The PDK used here is ASAP7 with modified .lib files: the timing, capacitance and power values were changed, while the .lef, .gds and wire RC files are unchanged. All results below are for the modified .lib, and differ from what the original PDK gives.

===== config.mk =====
export PLATFORM = asap7
export DESIGN_NAME = rx_timer_ctrl
export DESIGN_NICKNAME = d
export VERILOG_FILES = /design/src/rtl/rx_timer_ctrl.sv
export SDC_FILE = /design/constraint.sdc
export NUM_CORES = 1
export LEC_CHECK = 0
export BUFFER_PORTS_ARGS = -buffer_cell BUFx2_ASAP7_75t_R
export CAP_MARGIN = 15
export CORE_AREA = 1 1 6.2 6.4
export CORNER = TC
export DETAILED_ROUTE_END_ITERATION = 16
export DIE_AREA = 0 0 7.2 7.4
export GPL_TIMING_DRIVEN = 0
export SLEW_MARGIN = 20
export SYNTH_ARGS = -nofsm -noshare
export SYNTH_HDL_FRONTEND = slang
export SYNTH_SLANG_ARGS = --single-unit
export TC_NLDM_LIB_FILES = /design/modified/asap7sc7p5t_AO_RVT_TT_nldm_211120.lib /design/modified/asap7sc7p5t_INVBUF_RVT_TT_nldm_220122.lib /design/modified/asap7sc7p5t_OA_RVT_TT_nldm_211120.lib /design/modified/asap7sc7p5t_SIMPLE_RVT_TT_nldm_211120.lib /design/modified/asap7sc7p5t_SEQ_RVT_TT_nldm_220123.lib
export TNS_END_PERCENT = 5

===== constraint.sdc =====
# times in ps, capacitances in fF
create_clock -name clk -period 280 [get_ports clk]
set_input_delay 28 -clock clk [delete_from_list [all_inputs] [get_ports clk]]
set_output_delay 28 -clock clk [all_outputs]
set_load 3 [all_outputs]

===== src/rtl/rx_timer_ctrl.sv =====
// rx_timer_ctrl: sequences a shared flex_counter through start, data and stop bits of one serial frame
//   clk, n_rst           clock and asynchronous active-low reset
//   start                start-edge pulse, accepted only when idle
//   serial_in            synchronized serial line
//   abort                synchronous abort, overrides all other inputs
//   cnt_rollover_flag    counter rollover flag
//   cnt_clear/enable     counter clear and count enable
//   cnt_rollover_val     counter rollover value for the current phase
//   bit_strobe/bit_index sample strobe and index of the current data bit
//   busy                 high whenever a frame is in progress
//   false_start          start bit not low at its midpoint
//   frame_done           frame finished
//   frame_error          stop-bit error, held until the next accepted start
module rx_timer_ctrl #(
    parameter int NUM_CNT_BITS = 4,
    parameter int BIT_PERIOD   = 10,
    parameter int DATA_BITS    = 8
) (
    input  logic                    clk,
    input  logic                    n_rst,
    input  logic                    start,
    input  logic                    serial_in,
    input  logic                    abort,
    input  logic                    cnt_rollover_flag,
    output logic                    cnt_clear,
    output logic                    cnt_enable,
    output logic [NUM_CNT_BITS-1:0] cnt_rollover_val,
    output logic                    bit_strobe,
    output logic [3:0]              bit_index,
    output logic                    busy,
    output logic                    false_start,
    output logic                    frame_done,
    output logic                    frame_error
);
    localparam logic [NUM_CNT_BITS-1:0] B_VAL = NUM_CNT_BITS'(BIT_PERIOD);
    localparam logic [NUM_CNT_BITS-1:0] H_VAL = NUM_CNT_BITS'(BIT_PERIOD >> 1);
    localparam logic [3:0]              LAST  = 4'(DATA_BITS - 1);

    typedef enum logic [2:0] {IDLE, CLR_HALF, HALF, CLR_BIT, BITS, STOP, DONE} state_t;

    state_t     state_q, state_d;
    logic [3:0] bit_index_q, bit_index_d;
    logic       frame_error_q, frame_error_d;

    always_comb begin
        state_d          = state_q;
        bit_index_d      = bit_index_q;
        frame_error_d    = frame_error_q;
        cnt_clear        = state_q inside {CLR_HALF, CLR_BIT, DONE};
        cnt_enable       = state_q inside {HALF, BITS, STOP};
        cnt_rollover_val = (state_q == CLR_HALF || state_q == HALF) ? H_VAL : B_VAL;
        bit_strobe       = 1'b0;
        false_start      = 1'b0;
        frame_done       = 1'b0;
        if (abort) begin
            // Parking the counter in clear lets the next frame start from a known count
            cnt_clear  = 1'b1;
            cnt_enable = 1'b0;
            state_d    = IDLE;
        end else begin
            case (state_q)
                IDLE: if (start) begin
                    state_d       = CLR_HALF;
                    frame_error_d = 1'b0;
                    bit_index_d   = '0;
                end
                CLR_HALF: state_d = HALF;
                HALF: if (cnt_rollover_flag) begin
                    false_start = serial_in;
                    state_d     = serial_in ? IDLE : CLR_BIT;
                end
                CLR_BIT: begin
                    state_d     = BITS;
                    bit_index_d = '0;
                end
                BITS: if (cnt_rollover_flag) begin
                    bit_strobe  = 1'b1;
                    state_d     = (bit_index_q == LAST) ? STOP : BITS;
                    bit_index_d = (bit_index_q == LAST) ? bit_index_q : bit_index_q + 4'd1;
                end
                STOP: if (cnt_rollover_flag) begin
                    frame_error_d = !serial_in;
                    state_d       = DONE;
                end
                DONE: begin
                    frame_done = 1'b1;
                    state_d    = IDLE;
                end
                default: state_d = IDLE;
            endcase
        end
    end

    always_ff @(posedge clk or negedge n_rst) begin
        if (!n_rst) begin
            state_q       <= IDLE;
            bit_index_q   <= '0;
            frame_error_q <= 1'b0;
        end else begin
            state_q       <= state_d;
            bit_index_q   <= bit_index_d;
            frame_error_q <= frame_error_d;
        end
    end

    assign busy        = state_q != IDLE;
    assign bit_index   = bit_index_q;
    assign frame_error = frame_error_q;
endmodule


===== asap7_excerpts/config.mk =====
# From asap7/config.mk (excerpt)
# A value set with ?= is a default, which the design's own settings replace.
export DONT_USE_CELLS          = *x1p*_ASAP7* *xp*_ASAP7*
export DONT_USE_CELLS          += SDF* ICG*
export IO_PLACER_H             ?= M4
export IO_PLACER_V             ?= M5
export MIN_ROUTING_LAYER       ?= M2
export MIN_CLK_ROUTING_LAYER   ?= M4
export MAX_ROUTING_LAYER       ?= M7

===== asap7_excerpts/tech.lef =====
# From asap7/lef/asap7_tech_1x_201209.lef (excerpt)
LAYER M2
  TYPE ROUTING ;
  DIRECTION HORIZONTAL ;
  WIDTH 0.018 ;
  PITCH 0.045 0.036 ;
END M2
LAYER M3
  TYPE ROUTING ;
  DIRECTION VERTICAL ;
  PITCH 0.036 ;
  WIDTH 0.018 ;
END M3
LAYER M4
  TYPE ROUTING ;
  DIRECTION HORIZONTAL ;
  PITCH 0.048 ;
  WIDTH 0.024 ;
END M4
LAYER M5
  TYPE ROUTING ;
  DIRECTION VERTICAL ;
  PITCH 0.048 ;
  WIDTH 0.024 ;
END M5
LAYER M6
  TYPE ROUTING ;
  DIRECTION HORIZONTAL ;
  PITCH 0.064 ;
  WIDTH 0.032 ;
END M6
LAYER M7
  TYPE ROUTING ;
  DIRECTION VERTICAL ;
  PITCH 0.064 ;
  WIDTH 0.032 ;
  TYPE ROUTING ;
  DIRECTION VERTICAL ;
END M7
# From asap7/lef/asap7sc7p5t_28_R_1x_220121a.lef (excerpt)
SITE asap7sc7p5t
  CLASS CORE ;
  SIZE 0.054 BY 0.270 ;
END asap7sc7p5t

===== asap7_excerpts/setRC.tcl =====
# From asap7/setRC.tcl (excerpt)
# Resistance in kohm and capacitance in fF, per um of wire. Final timing uses extracted values instead.
set_layer_rc -layer M2 -resistance 4.62311E-02 -capacitance 1.84542E-01
set_layer_rc -layer M3 -resistance 3.63251E-02 -capacitance 1.53955E-01
set_layer_rc -layer M4 -resistance 2.03083E-02 -capacitance 1.89434E-01
set_layer_rc -layer M5 -resistance 1.93005E-02 -capacitance 1.71593E-01
set_layer_rc -layer M6 -resistance 1.18619E-02 -capacitance 1.76146E-01
set_layer_rc -layer M7 -resistance 1.25311E-02 -capacitance 1.47030E-01
set_wire_rc -signal -resistance 3.23151E-02 -capacitance 1.73323E-01
set_wire_rc -clock -resistance 5.13971E-02 -capacitance 1.44549E-01

===== asap7_excerpts/modified/cells.lib =====
/* modified .lib: these are not the original PDK's values */
/* An excerpt, not the whole library; the values are the modified ones that the flow read. It holds,
   for a selection of cell families, the type with the most instances after synthesis (run 1). Some
   cells of the worst setup path after synthesis (run 1) are included. Some of that path's arcs have
   their delay table, with only the index points near the path's slews and loads. Further tables are
   examples, with their first few index points only. All files have the units and conditions of the
   first. Everything else is left out. */
/* /design/modified/asap7sc7p5t_AO_RVT_TT_nldm_211120.lib (modified) */
library (asap7sc7p5t_AO_RVT_TT_nldm_211120) {
  delay_model : table_lookup;
  capacitive_load_unit (1,ff);
  leakage_power_unit : "1pW";
  time_unit : "1ps";
  voltage_unit : "1V";
  nom_voltage : 0.7;
  lu_table_template (delay_template_7x7_x1) {
    variable_1 : input_net_transition;
    variable_2 : total_output_net_capacitance;
  }
  cell (AO21x1_ASAP7_75t_R) {
    area : 0.08748;
    leakage_power () {
      value : 70.3731;
    }
    pin (Y) {
      direction : output;
      function : "(A1 * A2) + (B)";
      max_capacitance : 46.08;
      timing () {
        related_pin : "A1";
        timing_sense : positive_unate;
        timing_type : combinational;
        cell_rise (delay_template_7x7_x1) {
          index_1 ("5, 10, 20");
          index_2 ("0.72, 1.44, 2.88");
          values ( \
            "15.9871, 19.1249, 24.8267", \
            "17.0494, 20.1857, 25.8823", \
            "19.0007, 22.1403, 27.8485" \
          );
        }
      }
    }
    pin (A1) {
      direction : input;
      capacitance : 0.66723;
      rise_capacitance : 0.66723;
      fall_capacitance : 0.656975;
    }
    pin (A2) {
      direction : input;
      capacitance : 0.684024;
      rise_capacitance : 0.684024;
      fall_capacitance : 0.683532;
    }
    pin (B) {
      direction : input;
      capacitance : 0.684884;
      rise_capacitance : 0.677412;
      fall_capacitance : 0.684884;
    }
  }
}
/* /design/modified/asap7sc7p5t_INVBUF_RVT_TT_nldm_220122.lib (modified) */
library (asap7sc7p5t_INVBUF_RVT_TT_nldm_211120) {
  lu_table_template (delay_template_7x7_x1) {
    variable_1 : input_net_transition;
    variable_2 : total_output_net_capacitance;
  }
  cell (BUFx2_ASAP7_75t_R) {
    area : 0.0729;
    leakage_power () {
      value : 83.2199;
    }
    pin (Y) {
      direction : output;
      function : "A";
      max_capacitance : 92.16;
      timing () {
        related_pin : "A";
        timing_sense : positive_unate;
        timing_type : combinational;
        cell_rise (delay_template_7x7_x1) {
          index_1 ("20, 40");
          index_2 ("2.88, 5.76");
          values ( \
            "34.7004, 42.8877", \
            "42.2144, 50.4871" \
          );
        }
      }
    }
    pin (A) {
      direction : input;
      capacitance : 0.496879;
      rise_capacitance : 0.496879;
      fall_capacitance : 0.496834;
    }
  }
  cell (BUFx3_ASAP7_75t_R) {
    area : 0.08748;
    pin (Y) {
      direction : output;
      function : "A";
      max_capacitance : 92.16;
      timing () {
        related_pin : "A";
        timing_sense : positive_unate;
        timing_type : combinational;
        cell_fall (delay_template_7x7_x1) {
          index_1 ("5, 10, 20");
          index_2 ("5.76, 11.52");
          values ( \
            "30.7705, 39.8145", \
            "33.0801, 42.1548", \
            "38.043, 46.8875" \
          );
        }
      }
    }
    pin (A) {
      direction : input;
      capacitance : 0.585519;
      rise_capacitance : 0.585519;
      fall_capacitance : 0.585496;
    }
  }
  cell (INVx1_ASAP7_75t_R) {
    area : 0.04374;
    leakage_power () {
      value : 46.0429;
    }
    pin (Y) {
      direction : output;
      function : "!A";
      max_capacitance : 46.08;
      timing () {
        related_pin : "A";
        timing_sense : negative_unate;
        timing_type : combinational;
        cell_rise (delay_template_7x7_x1) {
          index_1 ("10, 20, 40");
          index_2 ("2.88, 5.76, 11.52");
          values ( \
            "16.9666, 28.1632, 50.4127", \
            "20.7413, 31.8084, 53.941", \
            "27.6714, 39.1627, 61.2627" \
          );
        }
      }
    }
    pin (A) {
      direction : input;
      capacitance : 0.799707;
      rise_capacitance : 0.799707;
      fall_capacitance : 0.799345;
    }
  }
}
/* /design/modified/asap7sc7p5t_OA_RVT_TT_nldm_211120.lib (modified) */
library (asap7sc7p5t_OA_RVT_TT_nldm_211120) {
  lu_table_template (delay_template_7x7_x1) {
    variable_1 : input_net_transition;
    variable_2 : total_output_net_capacitance;
  }
  power_lut_template (power_template_7x7_x1) {
    variable_1 : input_transition_time;
    variable_2 : total_output_net_capacitance;
  }
  cell (OA21x2_ASAP7_75t_R) {
    area : 0.10206;
    leakage_power () {
      value : 165.374;
    }
    pin (Y) {
      direction : output;
      function : "(A1 * B) + (A2 * B)";
      max_capacitance : 92.16;
      timing () {
        related_pin : "A2";
        timing_sense : positive_unate;
        timing_type : combinational;
        cell_fall (delay_template_7x7_x1) {
          index_1 ("5, 10");
          index_2 ("1.44, 2.88, 5.76");
          values ( \
            "32.062, 36.7239, 44.4732", \
            "33.9023, 38.5794, 46.3093" \
          );
        }
      }
      internal_power () {
        related_pin : "B";
        when : "(!A1 * A2)";
        rise_power (power_template_7x7_x1) {
          index_1 ("5, 10, 20");
          index_2 ("1.44, 2.88, 5.76");
          values ( \
            "0.13044, 0.136744, 0.143139", \
            "0.127659, 0.133773, 0.140332", \
            "0.124517, 0.127347, 0.134471" \
          );
        }
      }
    }
    pin (A1) {
      direction : input;
      capacitance : 0.565778;
      rise_capacitance : 0.558088;
      fall_capacitance : 0.565778;
    }
    pin (A2) {
      direction : input;
      capacitance : 0.596589;
      rise_capacitance : 0.595602;
      fall_capacitance : 0.596589;
    }
    pin (B) {
      direction : input;
      capacitance : 0.584107;
      rise_capacitance : 0.584107;
      fall_capacitance : 0.576413;
    }
  }
}
/* /design/modified/asap7sc7p5t_SIMPLE_RVT_TT_nldm_211120.lib (modified) */
library (asap7sc7p5t_SIMPLE_RVT_TT_nldm_211120) {
  lu_table_template (delay_template_7x7_x1) {
    variable_1 : input_net_transition;
    variable_2 : total_output_net_capacitance;
  }
  power_lut_template (power_template_7x7_x1) {
    variable_1 : input_transition_time;
    variable_2 : total_output_net_capacitance;
  }
  cell (AND2x2_ASAP7_75t_R) {
    area : 0.08748;
    pin (Y) {
      direction : output;
      function : "(A * B)";
      max_capacitance : 92.16;
      timing () {
        related_pin : "B";
        timing_sense : positive_unate;
        timing_type : combinational;
        cell_fall (delay_template_7x7_x1) {
          index_1 ("20, 40");
          index_2 ("1.44, 2.88");
          values ( \
            "21.2041, 23.8936", \
            "26.8244, 29.6072" \
          );
        }
      }
    }
    pin (A) {
      direction : input;
      capacitance : 0.575158;
      rise_capacitance : 0.575158;
      fall_capacitance : 0.559423;
    }
    pin (B) {
      direction : input;
      capacitance : 0.626323;
      rise_capacitance : 0.62597;
      fall_capacitance : 0.626323;
    }
  }
  cell (AND3x1_ASAP7_75t_R) {
    area : 0.08748;
    leakage_power () {
      value : 72.5472;
    }
    pin (Y) {
      direction : output;
      function : "(A * B * C)";
      max_capacitance : 46.08;
    }
    pin (A) {
      direction : input;
      capacitance : 0.701808;
      rise_capacitance : 0.701031;
      fall_capacitance : 0.701808;
    }
    pin (B) {
      direction : input;
      capacitance : 0.658088;
      rise_capacitance : 0.658088;
      fall_capacitance : 0.64391;
    }
    pin (C) {
      direction : input;
      capacitance : 0.657225;
      rise_capacitance : 0.657225;
      fall_capacitance : 0.64174;
    }
  }
  cell (NAND2x1_ASAP7_75t_R) {
    area : 0.08748;
    leakage_power () {
      value : 52.0042;
    }
    pin (Y) {
      direction : output;
      function : "(!A) + (!B)";
      max_capacitance : 46.08;
      timing () {
        related_pin : "A";
        timing_sense : negative_unate;
        timing_type : combinational;
        cell_rise (delay_template_7x7_x1) {
          index_1 ("5, 10");
          index_2 ("0.72, 1.44");
          values ( \
            "9.75447, 12.5408", \
            "11.3669, 14.2448" \
          );
        }
      }
      internal_power () {
        related_pin : "B";
        rise_power (power_template_7x7_x1) {
          index_1 ("5, 10");
          index_2 ("0.72, 1.44, 2.88");
          values ( \
            "0.199712, 0.207656, 0.214091", \
            "0.191855, 0.198079, 0.205279" \
          );
        }
      }
    }
    pin (A) {
      direction : input;
      capacitance : 0.960478;
      rise_capacitance : 0.960478;
      fall_capacitance : 0.925352;
    }
    pin (B) {
      direction : input;
      capacitance : 0.960621;
      rise_capacitance : 0.959178;
      fall_capacitance : 0.960621;
    }
  }
  cell (NOR2x1_ASAP7_75t_R) {
    area : 0.08748;
    leakage_power () {
      value : 50.0583;
    }
    pin (Y) {
      direction : output;
      function : "(!A * !B)";
      max_capacitance : 46.08;
      timing () {
        related_pin : "A";
        timing_sense : negative_unate;
        timing_type : combinational;
        cell_rise (delay_template_7x7_x1) {
          index_1 ("5, 10, 20");
          index_2 ("0.72, 1.44");
          values ( \
            "12.4398, 16.2004", \
            "14.4552, 18.2454", \
            "17.655, 21.8725" \
          );
        }
      }
    }
    pin (A) {
      direction : input;
      capacitance : 1.30177;
      rise_capacitance : 1.25287;
      fall_capacitance : 1.30177;
    }
    pin (B) {
      direction : input;
      capacitance : 1.32233;
      rise_capacitance : 1.32233;
      fall_capacitance : 1.31912;
    }
  }
  cell (OR2x2_ASAP7_75t_R) {
    area : 0.08748;
    leakage_power () {
      value : 94.6172;
    }
    pin (Y) {
      direction : output;
      function : "(A) + (B)";
      max_capacitance : 92.16;
      timing () {
        related_pin : "A";
        timing_sense : positive_unate;
        timing_type : combinational;
        cell_rise (delay_template_7x7_x1) {
          index_1 ("5, 10");
          index_2 ("1.44, 2.88");
          values ( \
            "16.2604, 19.2253", \
            "17.8108, 20.7898" \
          );
        }
      }
    }
    pin (A) {
      direction : input;
      capacitance : 0.582725;
      rise_capacitance : 0.569777;
      fall_capacitance : 0.582725;
    }
    pin (B) {
      direction : input;
      capacitance : 0.598879;
      rise_capacitance : 0.598879;
      fall_capacitance : 0.597493;
    }
  }
  cell (TIEHIx1_ASAP7_75t_R) {
    area : 0.04374;
    leakage_power () {
      value : 0.543636;
    }
    pin (H) {
      direction : output;
      function : "1";
    }
  }
}
/* /design/modified/asap7sc7p5t_SEQ_RVT_TT_nldm_220123.lib (modified) */
library (asap7sc7p5t_SEQ_RVT_TT_nldm_220123) {
  lu_table_template (delay_template_7x7) {
    variable_1 : input_net_transition;
    variable_2 : total_output_net_capacitance;
  }
  power_lut_template (passive_power_template_7x1) {
    variable_1 : input_transition_time;
  }
  cell (DFFASRHQNx1_ASAP7_75t_R) {
    area : 0.37908;
    leakage_power () {
      value : 199.103;
    }
    pin (QN) {
      direction : output;
      function : "IQN";
      max_capacitance : 46.08;
      timing () {
        related_pin : "CLK";
        timing_sense : non_unate;
        timing_type : rising_edge;
        cell_fall (delay_template_7x7) {
          index_1 ("5, 10, 20");
          index_2 ("0.72, 1.44, 2.88");
          values ( \
            "49.7005, 55.2263, 63.8553", \
            "51.3264, 56.865, 65.4981", \
            "54.5159, 60.0561, 68.6909" \
          );
        }
      }
    }
    pin (CLK) {
      direction : input;
      capacitance : 0.532334;
      rise_capacitance : 0.532334;
      fall_capacitance : 0.53026;
      internal_power () {
        when : "(!D * !RESETN * !SETN * !QN)";
        rise_power (passive_power_template_7x1) {
          index_1 ("5, 10, 20");
          values ( \
            "0.288375, 0.285237, 0.279966" \
          );
        }
      }
    }
    pin (D) {
      direction : input;
      capacitance : 0.645931;
      rise_capacitance : 0.645931;
      fall_capacitance : 0.642568;
    }
    pin (RESETN) {
      direction : input;
      capacitance : 0.850758;
      rise_capacitance : 0.850758;
      fall_capacitance : 0.847923;
    }
    pin (SETN) {
      direction : input;
      capacitance : 1.24137;
      rise_capacitance : 1.23883;
      fall_capacitance : 1.24137;
    }
    ff (IQN,IQNN) {
      clear : "!SETN";
      clocked_on : "CLK";
      next_state : "!D";
      preset : "!RESETN";
    }
  }
}

# results with the modified .lib
Use of the excerpt's cells after synthesis (run 1)
- cells by type (cell ; count ; total area (um2)):
    INVx1 ; 11 ; 0.481
    DFFASRHQNx1 ; 8 ; 3.033
    OA21x2 ; 6 ; 0.612
    NAND2x1 ; 6 ; 0.525
    AND3x1 ; 5 ; 0.437
    BUFx2 ; 5 ; 0.364
    AND2x2 ; 4 ; 0.350
    AO21x1 ; 4 ; 0.350
    NOR2x1 ; 3 ; 0.262
    OR2x2 ; 3 ; 0.262
    BUFx3 ; 1 ; 0.087
    TIEHIx1 ; 1 ; 0.044
    other types (17) ; 30 ; 3.514
    total ; 87 ; 10.323

Slew, load and delay along the worst setup path after synthesis (run 1)
OpenSTA, ideal clock, no wires.
- kind: register to output
- launch clock arrival: 0.0 ps
- arc by arc (cell ; arc ; edges ; input transition (ps) ; output load (fF) ; arc delay (ps) ; output arrival (ps)):
    DFFASRHQNx1 ; CLK to QN ; rise to fall ; 0.0 ; 1.12 ; 51.1 ; 51.1
    BUFx6f ; A to Y ; fall to fall ; 23.6 ; 5.01 ; 32.6 ; 83.8
    BUFx3 ; A to Y ; fall to fall ; 14.6 ; 6.77 ; 36.9 ; 120.7
    AND2x2 ; B to Y ; fall to fall ; 26.8 ; 1.24 ; 22.7 ; 143.4
    OA21x2 ; A2 to Y ; fall to fall ; 8.3 ; 4.30 ; 41.8 ; 185.2
    INVx1 ; A to Y ; fall to rise ; 28.0 ; 3.50 ; 25.9 ; 211.1
    BUFx2 ; A to Y ; rise to rise ; 35.3 ; 3.00 ; 40.8 ; 251.9
- arrival time: 251.9 ps
- required time: 252.0 ps
- setup slack: 0.1 ps

# results with the modified .lib
==> results of run 1 <==
==> registers in the layout (all words and copies together) (netlist names) <==
signal,flops
state_q,3
bit_index,4
frame_error,1
==> cells in the final DEF (no fill, tap or decap), types with 3 or more instances in the layout <==
cell type	instances
NAND2x1	6
OA21x2	6
AND3x1	4
OAI21x1	3
BUFx3	9
OA211x2	4
AOI21x1	3
INVx1	11
AND2x2	3
BUFx2	22
AO21x1	4
TIEHIx1	8
DFFASRHQNx1	8
BUFx6f	9
OR3x1	3
OR2x2	3
==> cell type report <==
class,instances,share of cell area
Tap cell,38,0.07415
Sequential cell,8,0.2029
Inverter,13,0.04098
Buffer,10,0.08000
Tie cell,8,0.02341
Multi-Input combinational cell,55,0.3854
Clock buffer,3,0.01463
Timing Repair Buffer,29,0.1785
==> final timing paths <==
kind                         startpoint                   to  slack [ps]
max in group asynchronous         n_rst          frame_error         237
min reg2reg                bit_index[2]         bit_index[2]          68
max                          state_q[1]  cnt_rollover_val[3]         -30
min                               abort           state_q[2]          19
max reg2reg                  state_q[1]         bit_index[0]           5
min in group asynchronous         n_rst         bit_index[0]          22
==> what timing repair did <==
action                                  in CTS  in global routing
hold endpoints to repair                     9                  4
hold buffers                                 2                  1
setup buffers                                7                  0
gates resized for setup                     16                  3
endpoints found under the setup margin       9                 11
pin swaps                                    2                  2
==> logic make-up after synthesis <==
| kind of cell | Yosys count | synth area share |
|---|---|---|
| and+or+nand+nor | 30 | 0.2698 |
| AOI/OAI and AO/OA | 25 | 0.2754 |
| buffers and inverters | 23 | 0.1568 |
| DFF | 8 | 0.2938 |
| other | 1 | 0.004237 |
==> cells in the mapped netlist (2+ instances only) <==
master,number,share of area
OR4x1,2,0.020
AND3x1,5,0.042
OA21x2,6,0.059
AOI22x1,2,0.028
BUFx6f,3,0.042
AO21x1,4,0.034
INVx1,11,0.047
AOI21x1,3,0.034
NAND2x1,6,0.051
DFFASRHQNx1,8,0.29
BUFx2,5,0.035
AND2x2,4,0.034
OAI21x1,3,0.034
NOR2x1,3,0.025
OR2x2,3,0.025
OR3x1,3,0.025
OA211x2,4,0.045
==> layer usage <==
layer	part of all wire	wire, um
M7	0	0
M6	0	0
M5	0.069	15
M4	0.078	17
M3	0.45	98
M2	0.40	87
==> per-stage QoR <==
step | setup TNS (ps) | util
floorplan | 0 | -
global placement | -1.561 | 0.4986
detailed placement | -2.119 | 0.4986
CTS | -173.8 | 0.5601
global route | -257.5 | 0.5679
finish | -165.1 | 0.5679
==> worst max-delay path, stage by stage, from the launching register on <==
cell,delay (ps)
DFFASRHQNx1,59
BUFx6f,33
BUFx12f,26
AND2x4,16
OA21x2,34
INVx1,13
BUFx3,25
BUFx6f,23
==> power groups by stage <==
stage,Combinational [mW],Clock [mW],Sequential (mW)
finish,0.227,0.0234,0.0569
global route,0.235,0.0248,0.0577
CTS,0.223,0.0235,0.0570
detailed placement,0.186,0,0.0578
global placement,0.186,0,0.0577
floorplan,0.148,0,0.0571
==> metrics.md, run 1 <==
| Metric | Value |
|---|---|
| Combinational power share | 0.739 |
| Min-Delay Path Class | in2reg |
| Routing usage on M4 | 0.01995 |
| Register-to-Register Path Depth | 6 |
| Layout area overhead | 44.77% |
| NetSw | 130.2 uW |
| Dominant synthesized flop cell | DFFASRHQNx1 |
| Status | finished, violations left |
| Failing checks | negative setup slack |
| Total track usage | 0.05650 |
| Library cells used by synthesis | 29 |
| Ys async rst share | 1.000 |
| IO Pins | 21 |
| Core Region | 26.32 sq um |
| Placed cell count | 151 |
| Fin Clk Skew | 4.388 ps |
| YS warnings | 1 |
| GPL Wtd Cong | 0.4956 |
| First-pass GRT wire length | 379 um |
| Max cap viols | 0 |
| Slew @ Worst Pin | 54.88 ps |
| Clock Latency Late Sink | 53 ps |
| Sequential power share | 0.185 |
| Slew Limit Fails | 0 |
| Filler instances | 164 |
| Share of cells above drive strength 1 | 0.5159 |
| Power Density | 20560 nW/um^2 |
| IO Port Bufs | 19 |
| WP data required | 252 ps |
| Vias in the first global route | 898 |
| Multi-input logic area | 5.759 sq um |
| Worst-path clk slew | 24 ps |
| Non-filler cells, final | 164 |
| Clock sink count | 8 |
| H-tree depth | 1 |
| Routed Antenna Nets | 0 |
| Worst VDD drop | 7.510 mV |
| Internal power | 177.0 uW |
| Flops & latches, synth | 8 |
| CTS tree | built |
| Static leakage | 9.047 nW |
| Number of CTS-inserted buffers | 3 |
| Pwr Total | 307.2 uW |
| Clock power frac | 0.076 |
| Final WS setup | -29.58 ps |
| Grt total ovfl | 0 |
| Mapped Area | 10.32 sq um |
| Slew margin rel. | 0.8285 |
| Net Sw Frac | 0.4238 |
| NumNets Final | 134 |
| Min Tclk post-route | 309.6 ps |
| Sequential fraction of the synthesis area | 0.2938 |
| Setup CP Type | reg2out |
| Root Buffer | BUFx2 |
| Num rows | 19 |
| Die area | 53.28 sq um |
| # DRC | 0 |
| Pre-CTS setup slack | -2.119 ps |
| Setup-failing EPs final | 9 |
| Critical-path maximum fanout | 4 |
| FF+latch area | 3.033 sq um |
| Hold Path Cell Cnt | 3 |
| Final Routed Wirelength | 218 um |
| Avg Inst Size Synth | 0.1187 sq um |
| CP Capture Type | primary output |
| Dpl hpwl | 159.2 um |
| RSZ-0062 raised after global routing | yes |
| Final cycle utilization of the critical path | 1.106 |
| Vias/cell | 5.537 |
| DRT Pass-1 Iters | 2 |
| DRT iter0 DRCs | 22 |
| Die Span X | 7.200 um |
| Placed inst area | 13.12 sq um |
| Clk buf depth | 2 |
| F_max | 3230 MHz |
| Worst hold slack | 18.76 ps |
| Die Span Y | 7.400 um |
| M3 Track Usage GR | 0.1069 |
| Largest net degree at the start of global routing | 10 |
| Initial Util | 0.3923 |
| M2 usage | 0.1195 |
| Hold Fails Final Rpt | 0 |
| Post-Syn Instances | 87 |
| CP arrival | 282 ps |
| Vias post-DR | 908 |
| Worst Setup Start Kind | flop |
| Ant diodes | 0 |
| Post-DR wirelength/cell | 1.329 um |
| GRT Max-Usage Layer | M2 |
| Post-route cell area | 14.94 sq um |
Power figures use the tool's default switching activity.
==> run 2, diff against run 1 <==
--- a/config.mk
+++ b/config.mk
@@ -7,11 +7,12 @@
 export LEC_CHECK = 0
 export BUFFER_PORTS_ARGS = -buffer_cell BUFx2_ASAP7_75t_R
 export CAP_MARGIN = 15
-export CORE_AREA = 1 1 6.2 6.4
+export CORE_AREA = 1 1 5.7 5.9
 export CORNER = TC
 export DETAILED_ROUTE_END_ITERATION = 16
-export DIE_AREA = 0 0 7.2 7.4
+export DIE_AREA = 0 0 6.7 6.9
 export GPL_TIMING_DRIVEN = 0
+export PLACE_DENSITY = 0.74
 export SLEW_MARGIN = 20
 export SYNTH_ARGS = -nofsm -noshare
 export SYNTH_HDL_FRONTEND = slang
# results with the modified .lib
==> run 2 against run 1 <==
Compared with the run above: the run still ends with negative setup slack unresolved; via count increased by 1.7%; sequential power about the same; utilization increased by 14 points; combinational power increased by 3%; final area increased by 0.88%; total power increased by 2.3%; first-iteration DRC count decreased by 55%; clock skew decreased by 1.7 ps; sequential share of layout area decreased by 0.18 points; hold slack got worse by 17 ps; critical endpoint unchanged; largest cell class unchanged; highest routed layer unchanged.
==> metrics.md, run 2 (same netlist as run 1, synthesis figures left out) <==
| Metric | Value |
|---|---|
| Filler instances | 129 (was 164) |
| Max reg flops | 4 (unchanged) |
| CP dominant cell by count | BUFx6f (unchanged) |
| NumNets Final | 134 (unchanged) |
| CP max-delay cell | DFFASRHQNx1 (unchanged) |
| Number of CTS-inserted buffers | 3 (unchanged) |
| Routed Antenna Nets | 0 (unchanged) |
| Critical-path maximum fanout | 4 (unchanged) |
| H-tree depth | 1 (unchanged) |
| Final WS setup | -28.63 ps (was -29.58 ps) |
| Sum Neg Setup Slack | -164.0 ps (was -165.1 ps) |
| Most common cell after layout, fill and taps aside | BUFx2 (unchanged) |
| CP Capture Type | primary output (unchanged) |
| Min-Delay Path Class | in2async (was in2reg) |
| M2 usage | 0.1546 (was 0.1195) |
| Slew @ Worst Pin | 56.10 ps (was 54.88 ps) |
| Hold Fails Final Rpt | 0 (unchanged) |
| F_max | 3240 MHz (was 3230 MHz) |
| R2R Setup Slk | -2 ps (was 5 ps) |
| Dpl hpwl | 157.1 um (was 159.2 um) |
| Routed wl M3 | 113 um (was 98 um) |
| Initial Util | 0.4843 (was 0.3923) |
| Vias in the first global route | 882 (was 898) |
| Die Span Y | 6.900 um (was 7.400 um) |
| Final Util | 0.7073 (was 0.5679) |
| CP arrival | 281 ps (was 282 ps) |
| M3 Track Usage GR | 0.1218 (was 0.1069) |
| Clk buf depth | 2 (unchanged) |
| Non-filler cells, final | 160 (was 164) |
| Slew margin rel. | 0.8247 (was 0.8285) |
| DRT Pass-1 Iters | 3 (was 2) |
| Most frequent cells in the layout | 20 x BUFx2, 11 x INVx1, 10 x BUFx6f, 10 x BUFx3 (was 22 x BUFx2, 11 x INVx1, 9 x BUFx6f, 9 x BUFx3) |
| Total track usage | 0.06510 (was 0.05650) |
| Share of cells above drive strength 1 | 0.5238 (was 0.5159) |
| First-pass GRT wire length | 393 um (was 379 um) |
| Status | finished, violations left (unchanged) |
| DRT iter0 DRCs | 10 (was 22) |
| Power Density | 20850 nW/um^2 (was 20560 nW/um^2) |
| Setup-failing EPs final | 11 (was 9) |
| Die area | 46.23 sq um (was 53.28 sq um) |
| WP data required | 252 ps (about the same) |
| Worst VDD drop | 6.904 mV (was 7.510 mV) |
| GRT Max-Usage Layer | M2 (unchanged) |
| GPL Wtd Cong | 0.4876 (was 0.4956) |
| Root Buffer | BUFx2 (unchanged) |
| # DRC | 0 (unchanged) |
| Min Tclk post-route | 308.6 ps (was 309.6 ps) |
| Critical-path cell list | BUFx6f, BUFx12f, AND2x4, OA21x2, INVx1, BUFx3, BUFx6f (unchanged) |
| IO Pins | 21 (unchanged) |
| IO Port Bufs | 19 (unchanged) |
| Static leakage | 9.357 nW (was 9.047 nW) |
| Clock Latency Late Sink | 51 ps (was 53 ps) |
| Slew Limit Fails | 0 (unchanged) |
| Post-DR wirelength/cell | 1.444 um (was 1.329 um) |
| RSZ-0062 raised after global routing | yes (unchanged) |
| Vias post-DR | 923 (was 908) |
| Fin Clk Skew | 2.672 ps (was 4.388 ps) |
| Ant diodes | 0 (unchanged) |
| Largest stage delay, worst path | 58 ps (was 59 ps) |
| Vias/cell | 5.769 (was 5.537) |
| Setup CP Type | reg2out (unchanged) |
| Routing usage on M4 | 0.02172 (was 0.01995) |
| Layout area overhead | 46.04% (was 44.77%) |
| CTS tree | built (unchanged) |
| Largest net degree at the start of global routing | 10 (unchanged) |
| Placed cell count | 147 (was 151) |
| Num rows | 17 (was 19) |
| M4 WL | 21 um (was 17 um) |
| Worst Setup Start Kind | flop (unchanged) |
| Grt total ovfl | 0 (unchanged) |
| Max cap viols | 0 (unchanged) |
| Clock sink count | 8 (unchanged) |
| Final Routed Wirelength | 231 um (was 218 um) |
| Core Region | 21.32 sq um (was 26.32 sq um) |
| Routed M2 length | 91 um (was 87 um) |
| Pwr Total | 314.3 uW (was 307.2 uW) |
| Worst-path clk slew | 22 ps (was 24 ps) |
| Die Span X | 6.700 um (was 7.200 um) |
| Failing checks | negative setup slack (unchanged) |
| Final cycle utilization of the critical path | 1.102 (was 1.106) |
==> run 2: area by class of cell <==
cell class	count	area (sq um)	area share
Clock buffer	3	0.2187	0.01451
Inverter	13	0.6124	0.04062
Multi-Input combinational cell	55	5.919	0.3927
Tie cell	8	0.3499	0.02321
Buffer	10	1.196	0.07930
Sequential cell	8	3.033	0.2012
Tap cell	34	0.9914	0.06576
Timing Repair Buffer	29	2.756	0.1828
==> run 2: stage by stage <==
stage               hold WS (ps)  cell area (sq um)  setup WS, ps
floorplan                  7.896              10.63        0.1112
global placement           38.83              13.01       -0.5638
detailed placement         39.02              13.01        -2.411
CTS                        3.004              15.02        -28.12
global route              0.6091              15.08        -36.82
finish                     1.505              15.08        -28.63
==> run 2: worst max-delay path: cells and delay by family (launching register included) <==
family                 cells  cell delay (ps)
AO/OA/AOI/OAI              1               34
buffers and inverters      5              119
flip-flops                 1               58
AND/OR/NAND/NOR            1               16
==> run 2: power breakdown <==
part	total, mW	switching (mW)	internal, mW
logic	0.234	0.114	0.120
clock network	0.0228	0.0114	0.0114
registers	0.0571	0.00820	0.0489
==> run 2: per-layer routing <==
layer,up-vias,share of wire
M7,-,0
M2,500,0.39
M3,52,0.49
M6,0,0
M4,10,0.091
M5,0,0.017
M1,361,-
==> run 2: what timing repair did <==
item | 4_1_cts | 5_1_grt
setup buffers | 8 | 0
hold buffers | 2 | 0
setup endpoints to repair | 9 | 11
endpoints found under the hold margin | 9 | 0
pin swaps | 2 | 1
gates resized for setup | 22 | 1
==> run 2: final timing paths <==
kind / from / to / cells after the start
setup / recovery: state_q[1] / cnt_rollover_val[3] / 7
hold / removal: n_rst / bit_index[0] / 2
max in group asynchronous: n_rst / state_q[0] / 2
setup reg to reg: state_q[1] / bit_index[0] / 6
min in group clk: abort / state_q[2] / 3
hold reg to reg: bit_index[2] / bit_index[2] / 1
==> run 3, diff against run 2 <==
--- a/config.mk
+++ b/config.mk
@@ -11,7 +11,6 @@
 export CORNER = TC
 export DETAILED_ROUTE_END_ITERATION = 16
 export DIE_AREA = 0 0 6.7 6.9
-export GPL_TIMING_DRIVEN = 0
 export PLACE_DENSITY = 0.74
 export SLEW_MARGIN = 20
 export SYNTH_ARGS = -nofsm -noshare
# results with the modified .lib
==> run 3 against run 2 <==
Compared with the run above: non-clock buffer count down 5; worst setup slack better by 8.4 ps; highest routed layer unchanged; via count down 2.0%; the run still ends with negative setup slack unresolved; largest cell class unchanged.
==> metrics.md, run 3 (same netlist as run 1, synthesis figures left out) <==
| Metric | Value |
|---|---|
| Initial Util | 0.4843 (unchanged) |
| Worst VDD drop | 7.433 mV (was 6.904 mV) |
| F_max | 3331 MHz (was 3240 MHz) |
| Post-DR wirelength/cell | 1.484 um (was 1.444 um) |
| Hold_sp | abort |
| GPL Wtd Cong | 0.4781 (was 0.4876) |
| Final Routed Wirelength | 230 um (was 231 um) |
| Routed M2 length | 83 um (was 91 um) |
| DRT Pass-1 Iters | 2 (was 3) |
| H-tree depth | 1 (unchanged) |
| Final WS setup | -20.20 ps (was -28.63 ps) |
| Failing checks | negative setup slack (unchanged) |
| Core Region | 21.32 sq um (unchanged) |
| Pwr Total | 282.2 uW (was 314.3 uW) |
| R2R Setup Slk | -17 ps (was -2 ps) |
| M4 WL | 21 um (unchanged) |
| Total track usage | 0.06416 (was 0.06510) |
| Setup CP Type | reg2out (unchanged) |
| Setup-failing EPs final | 11 (unchanged) |
| Clk buf depth | 2 (unchanged) |
| Largest stage delay, worst path | 86 ps (was 58 ps) |
| Routed wl M3 | 116 um (was 113 um) |
| Fin Clk Skew | 4.910 ps (was 2.672 ps) |
| Worst-path clk slew | 25 ps (was 22 ps) |
| Vias/cell | 5.839 (was 5.769) |
| Worst R2R End | bit_index[0] (unchanged) |
| Die area | 46.23 sq um (unchanged) |
| Slew margin rel. | 0.7656 (was 0.8247) |
| Critical-path maximum fanout | 8 (was 4) |
| Non-filler cells, final | 155 (was 160) |
| Pre-CTS setup slack | 9.966 ps (was -2.411 ps) |
| IO Port Bufs | 20 (was 19) |
| Max reg flops | 4 (unchanged) |
| Slew @ Worst Pin | 75.00 ps (was 56.10 ps) |
| Number of CTS-inserted buffers | 3 (unchanged) |
| DRT iter0 DRCs | 29 (was 10) |
| Slew Limit Fails | 0 (unchanged) |
| Worst path bufs/invs | 3 (was 5) |
| CP top delay family | flip-flops (was buffers and inverters) |
| Root Buffer | BUFx2 (unchanged) |
| Grt total ovfl | 0 (unchanged) |
| Clock sink count | 8 (unchanged) |
| CTS tree | built (unchanged) |
| Layout area overhead | 35.73% (was 46.04%) |
| Worst hold slack | 5.098 ps (was 1.505 ps) |
| First-pass GRT wire length | 381 um (was 393 um) |
| Power Density | 20140 nW/um^2 (was 20850 nW/um^2) |
| Clock Latency Late Sink | 54 ps (was 51 ps) |
| R2R Path Start | state_q[1] (unchanged) |
| Final cycle utilization of the critical path | 1.072 (was 1.102) |
| Num rows | 17 (unchanged) |
| Vias post-DR | 905 (was 923) |
| Placed cell count | 140 (was 147) |
| Top Layer Used | M5 (unchanged) |
| Ant diodes | 0 (unchanged) |
| Min Tclk post-route | 300.2 ps (was 308.6 ps) |
| Static leakage | 8.145 nW (was 9.357 nW) |
| Worst Setup Start Kind | flop (unchanged) |
| Hold Fails Final Rpt | 0 (unchanged) |
| Share of cells above drive strength 1 | 0.5041 (was 0.5238) |
| Critical-path cell list | INVx2, OR3x1, OA211x2, INVx1, BUFx3 (was BUFx6f, BUFx12f, AND2x4, OA21x2, INVx1, BUFx3, BUFx6f) |
| CP Capture Type | primary output (unchanged) |
| Largest net degree at the start of global routing | 9 (was 10) |
| Die Span X | 6.700 um (unchanged) |
| Max cap viols | 0 (unchanged) |
| Routed Antenna Nets | 0 (unchanged) |
| WP data required | 252 ps (about the same) |
| Most frequent cells in the layout | 17 x BUFx3, 16 x BUFx2, 10 x INVx1 (was 20 x BUFx2, 11 x INVx1, 10 x BUFx6f, 10 x BUFx3) |
| CP max-delay cell | DFFASRHQNx1 (unchanged) |
| Die Span Y | 6.900 um (unchanged) |
| Most common cell after layout, fill and taps aside | BUFx3 (was BUFx2) |
| NumNets Final | 129 (was 134) |
| RSZ-0062 raised after global routing | yes (unchanged) |
| Dpl hpwl | 161.8 um (was 157.1 um) |
| Hold Path Cell Cnt | 2 |
| Min-Delay Endpoint | state_q[2] |
| CP arrival | 272 ps (was 281 ps) |
| # DRC | 0 (unchanged) |
| Status | finished, violations left (unchanged) |
| Sum Neg Setup Slack | -124.4 ps (was -164.0 ps) |
| Min-Delay Path Class | in2reg (was in2async) |
| Vias in the first global route | 863 (was 882) |
| Register-to-Register Path Depth | 6 (unchanged) |
| IO Pins | 21 (unchanged) |
## run 3: cell count changes in the layout (fill, tap and decap cells not counted), sizes merged
cell,previous run,this run
BUF,42,37
## run 3: cell type report
type,instances,area [sq um]
fill,125,7.305
multi-input combinational,55,5.803
sequential,8,3.033
timing repair buffer,34,2.989
tap,34,0.9914
inverter,13,0.6269
tie,8,0.3499
clock buffer,3,0.2187
## run 3: timing repair
item | CTS | global route
resized for setup | 14 | 3
endpoints found under the setup margin | 9 | 10
pin swaps | 2 | 0
hold buffers | 1 | 1
setup buffers | 9 | 1
hold endpoints to repair | 8 | 2
## run 3: power breakdown
part           switching, mW  internal (mW)  total, mW
sequential            0.0227         0.0490     0.0717
combinational         0.0933         0.0935      0.187
clock                 0.0122         0.0115     0.0237
total                  0.128          0.154      0.282
## run 3: worst max path at each step
stage                    start                   to  slack, ps  cells after the start
floorplan           state_q[1]  cnt_rollover_val[3]        0.1                      6
global placement    state_q[1]           bit_strobe         13                      4
detailed placement  state_q[1]           bit_strobe         10                      4
CTS                 state_q[0]            cnt_clear        -19                      5
global route        state_q[0]            cnt_clear        -28                      5
finish              state_q[0]            cnt_clear        -20                      5
## run 3: metrics by stage
| stage | utilization | cell area, sq um |
|---|---|---|
| after CTS | 0.6457 | 13.76 |
| after global routing | 0.6573 | 14.01 |
| final | 0.6573 | 14.01 |
| after detailed placement | 0.5746 | 12.25 |
| after global placement | 0.5746 | 12.25 |
| after floorplan | - | 10.63 |
## run 3: routing by layer
layer  GRT usage  up-vias
M4       0.01983       13
M5       0.03156        0
M7             0        -
M1             -      351
M3        0.1265       53
M6             0        0
M2        0.1361      488
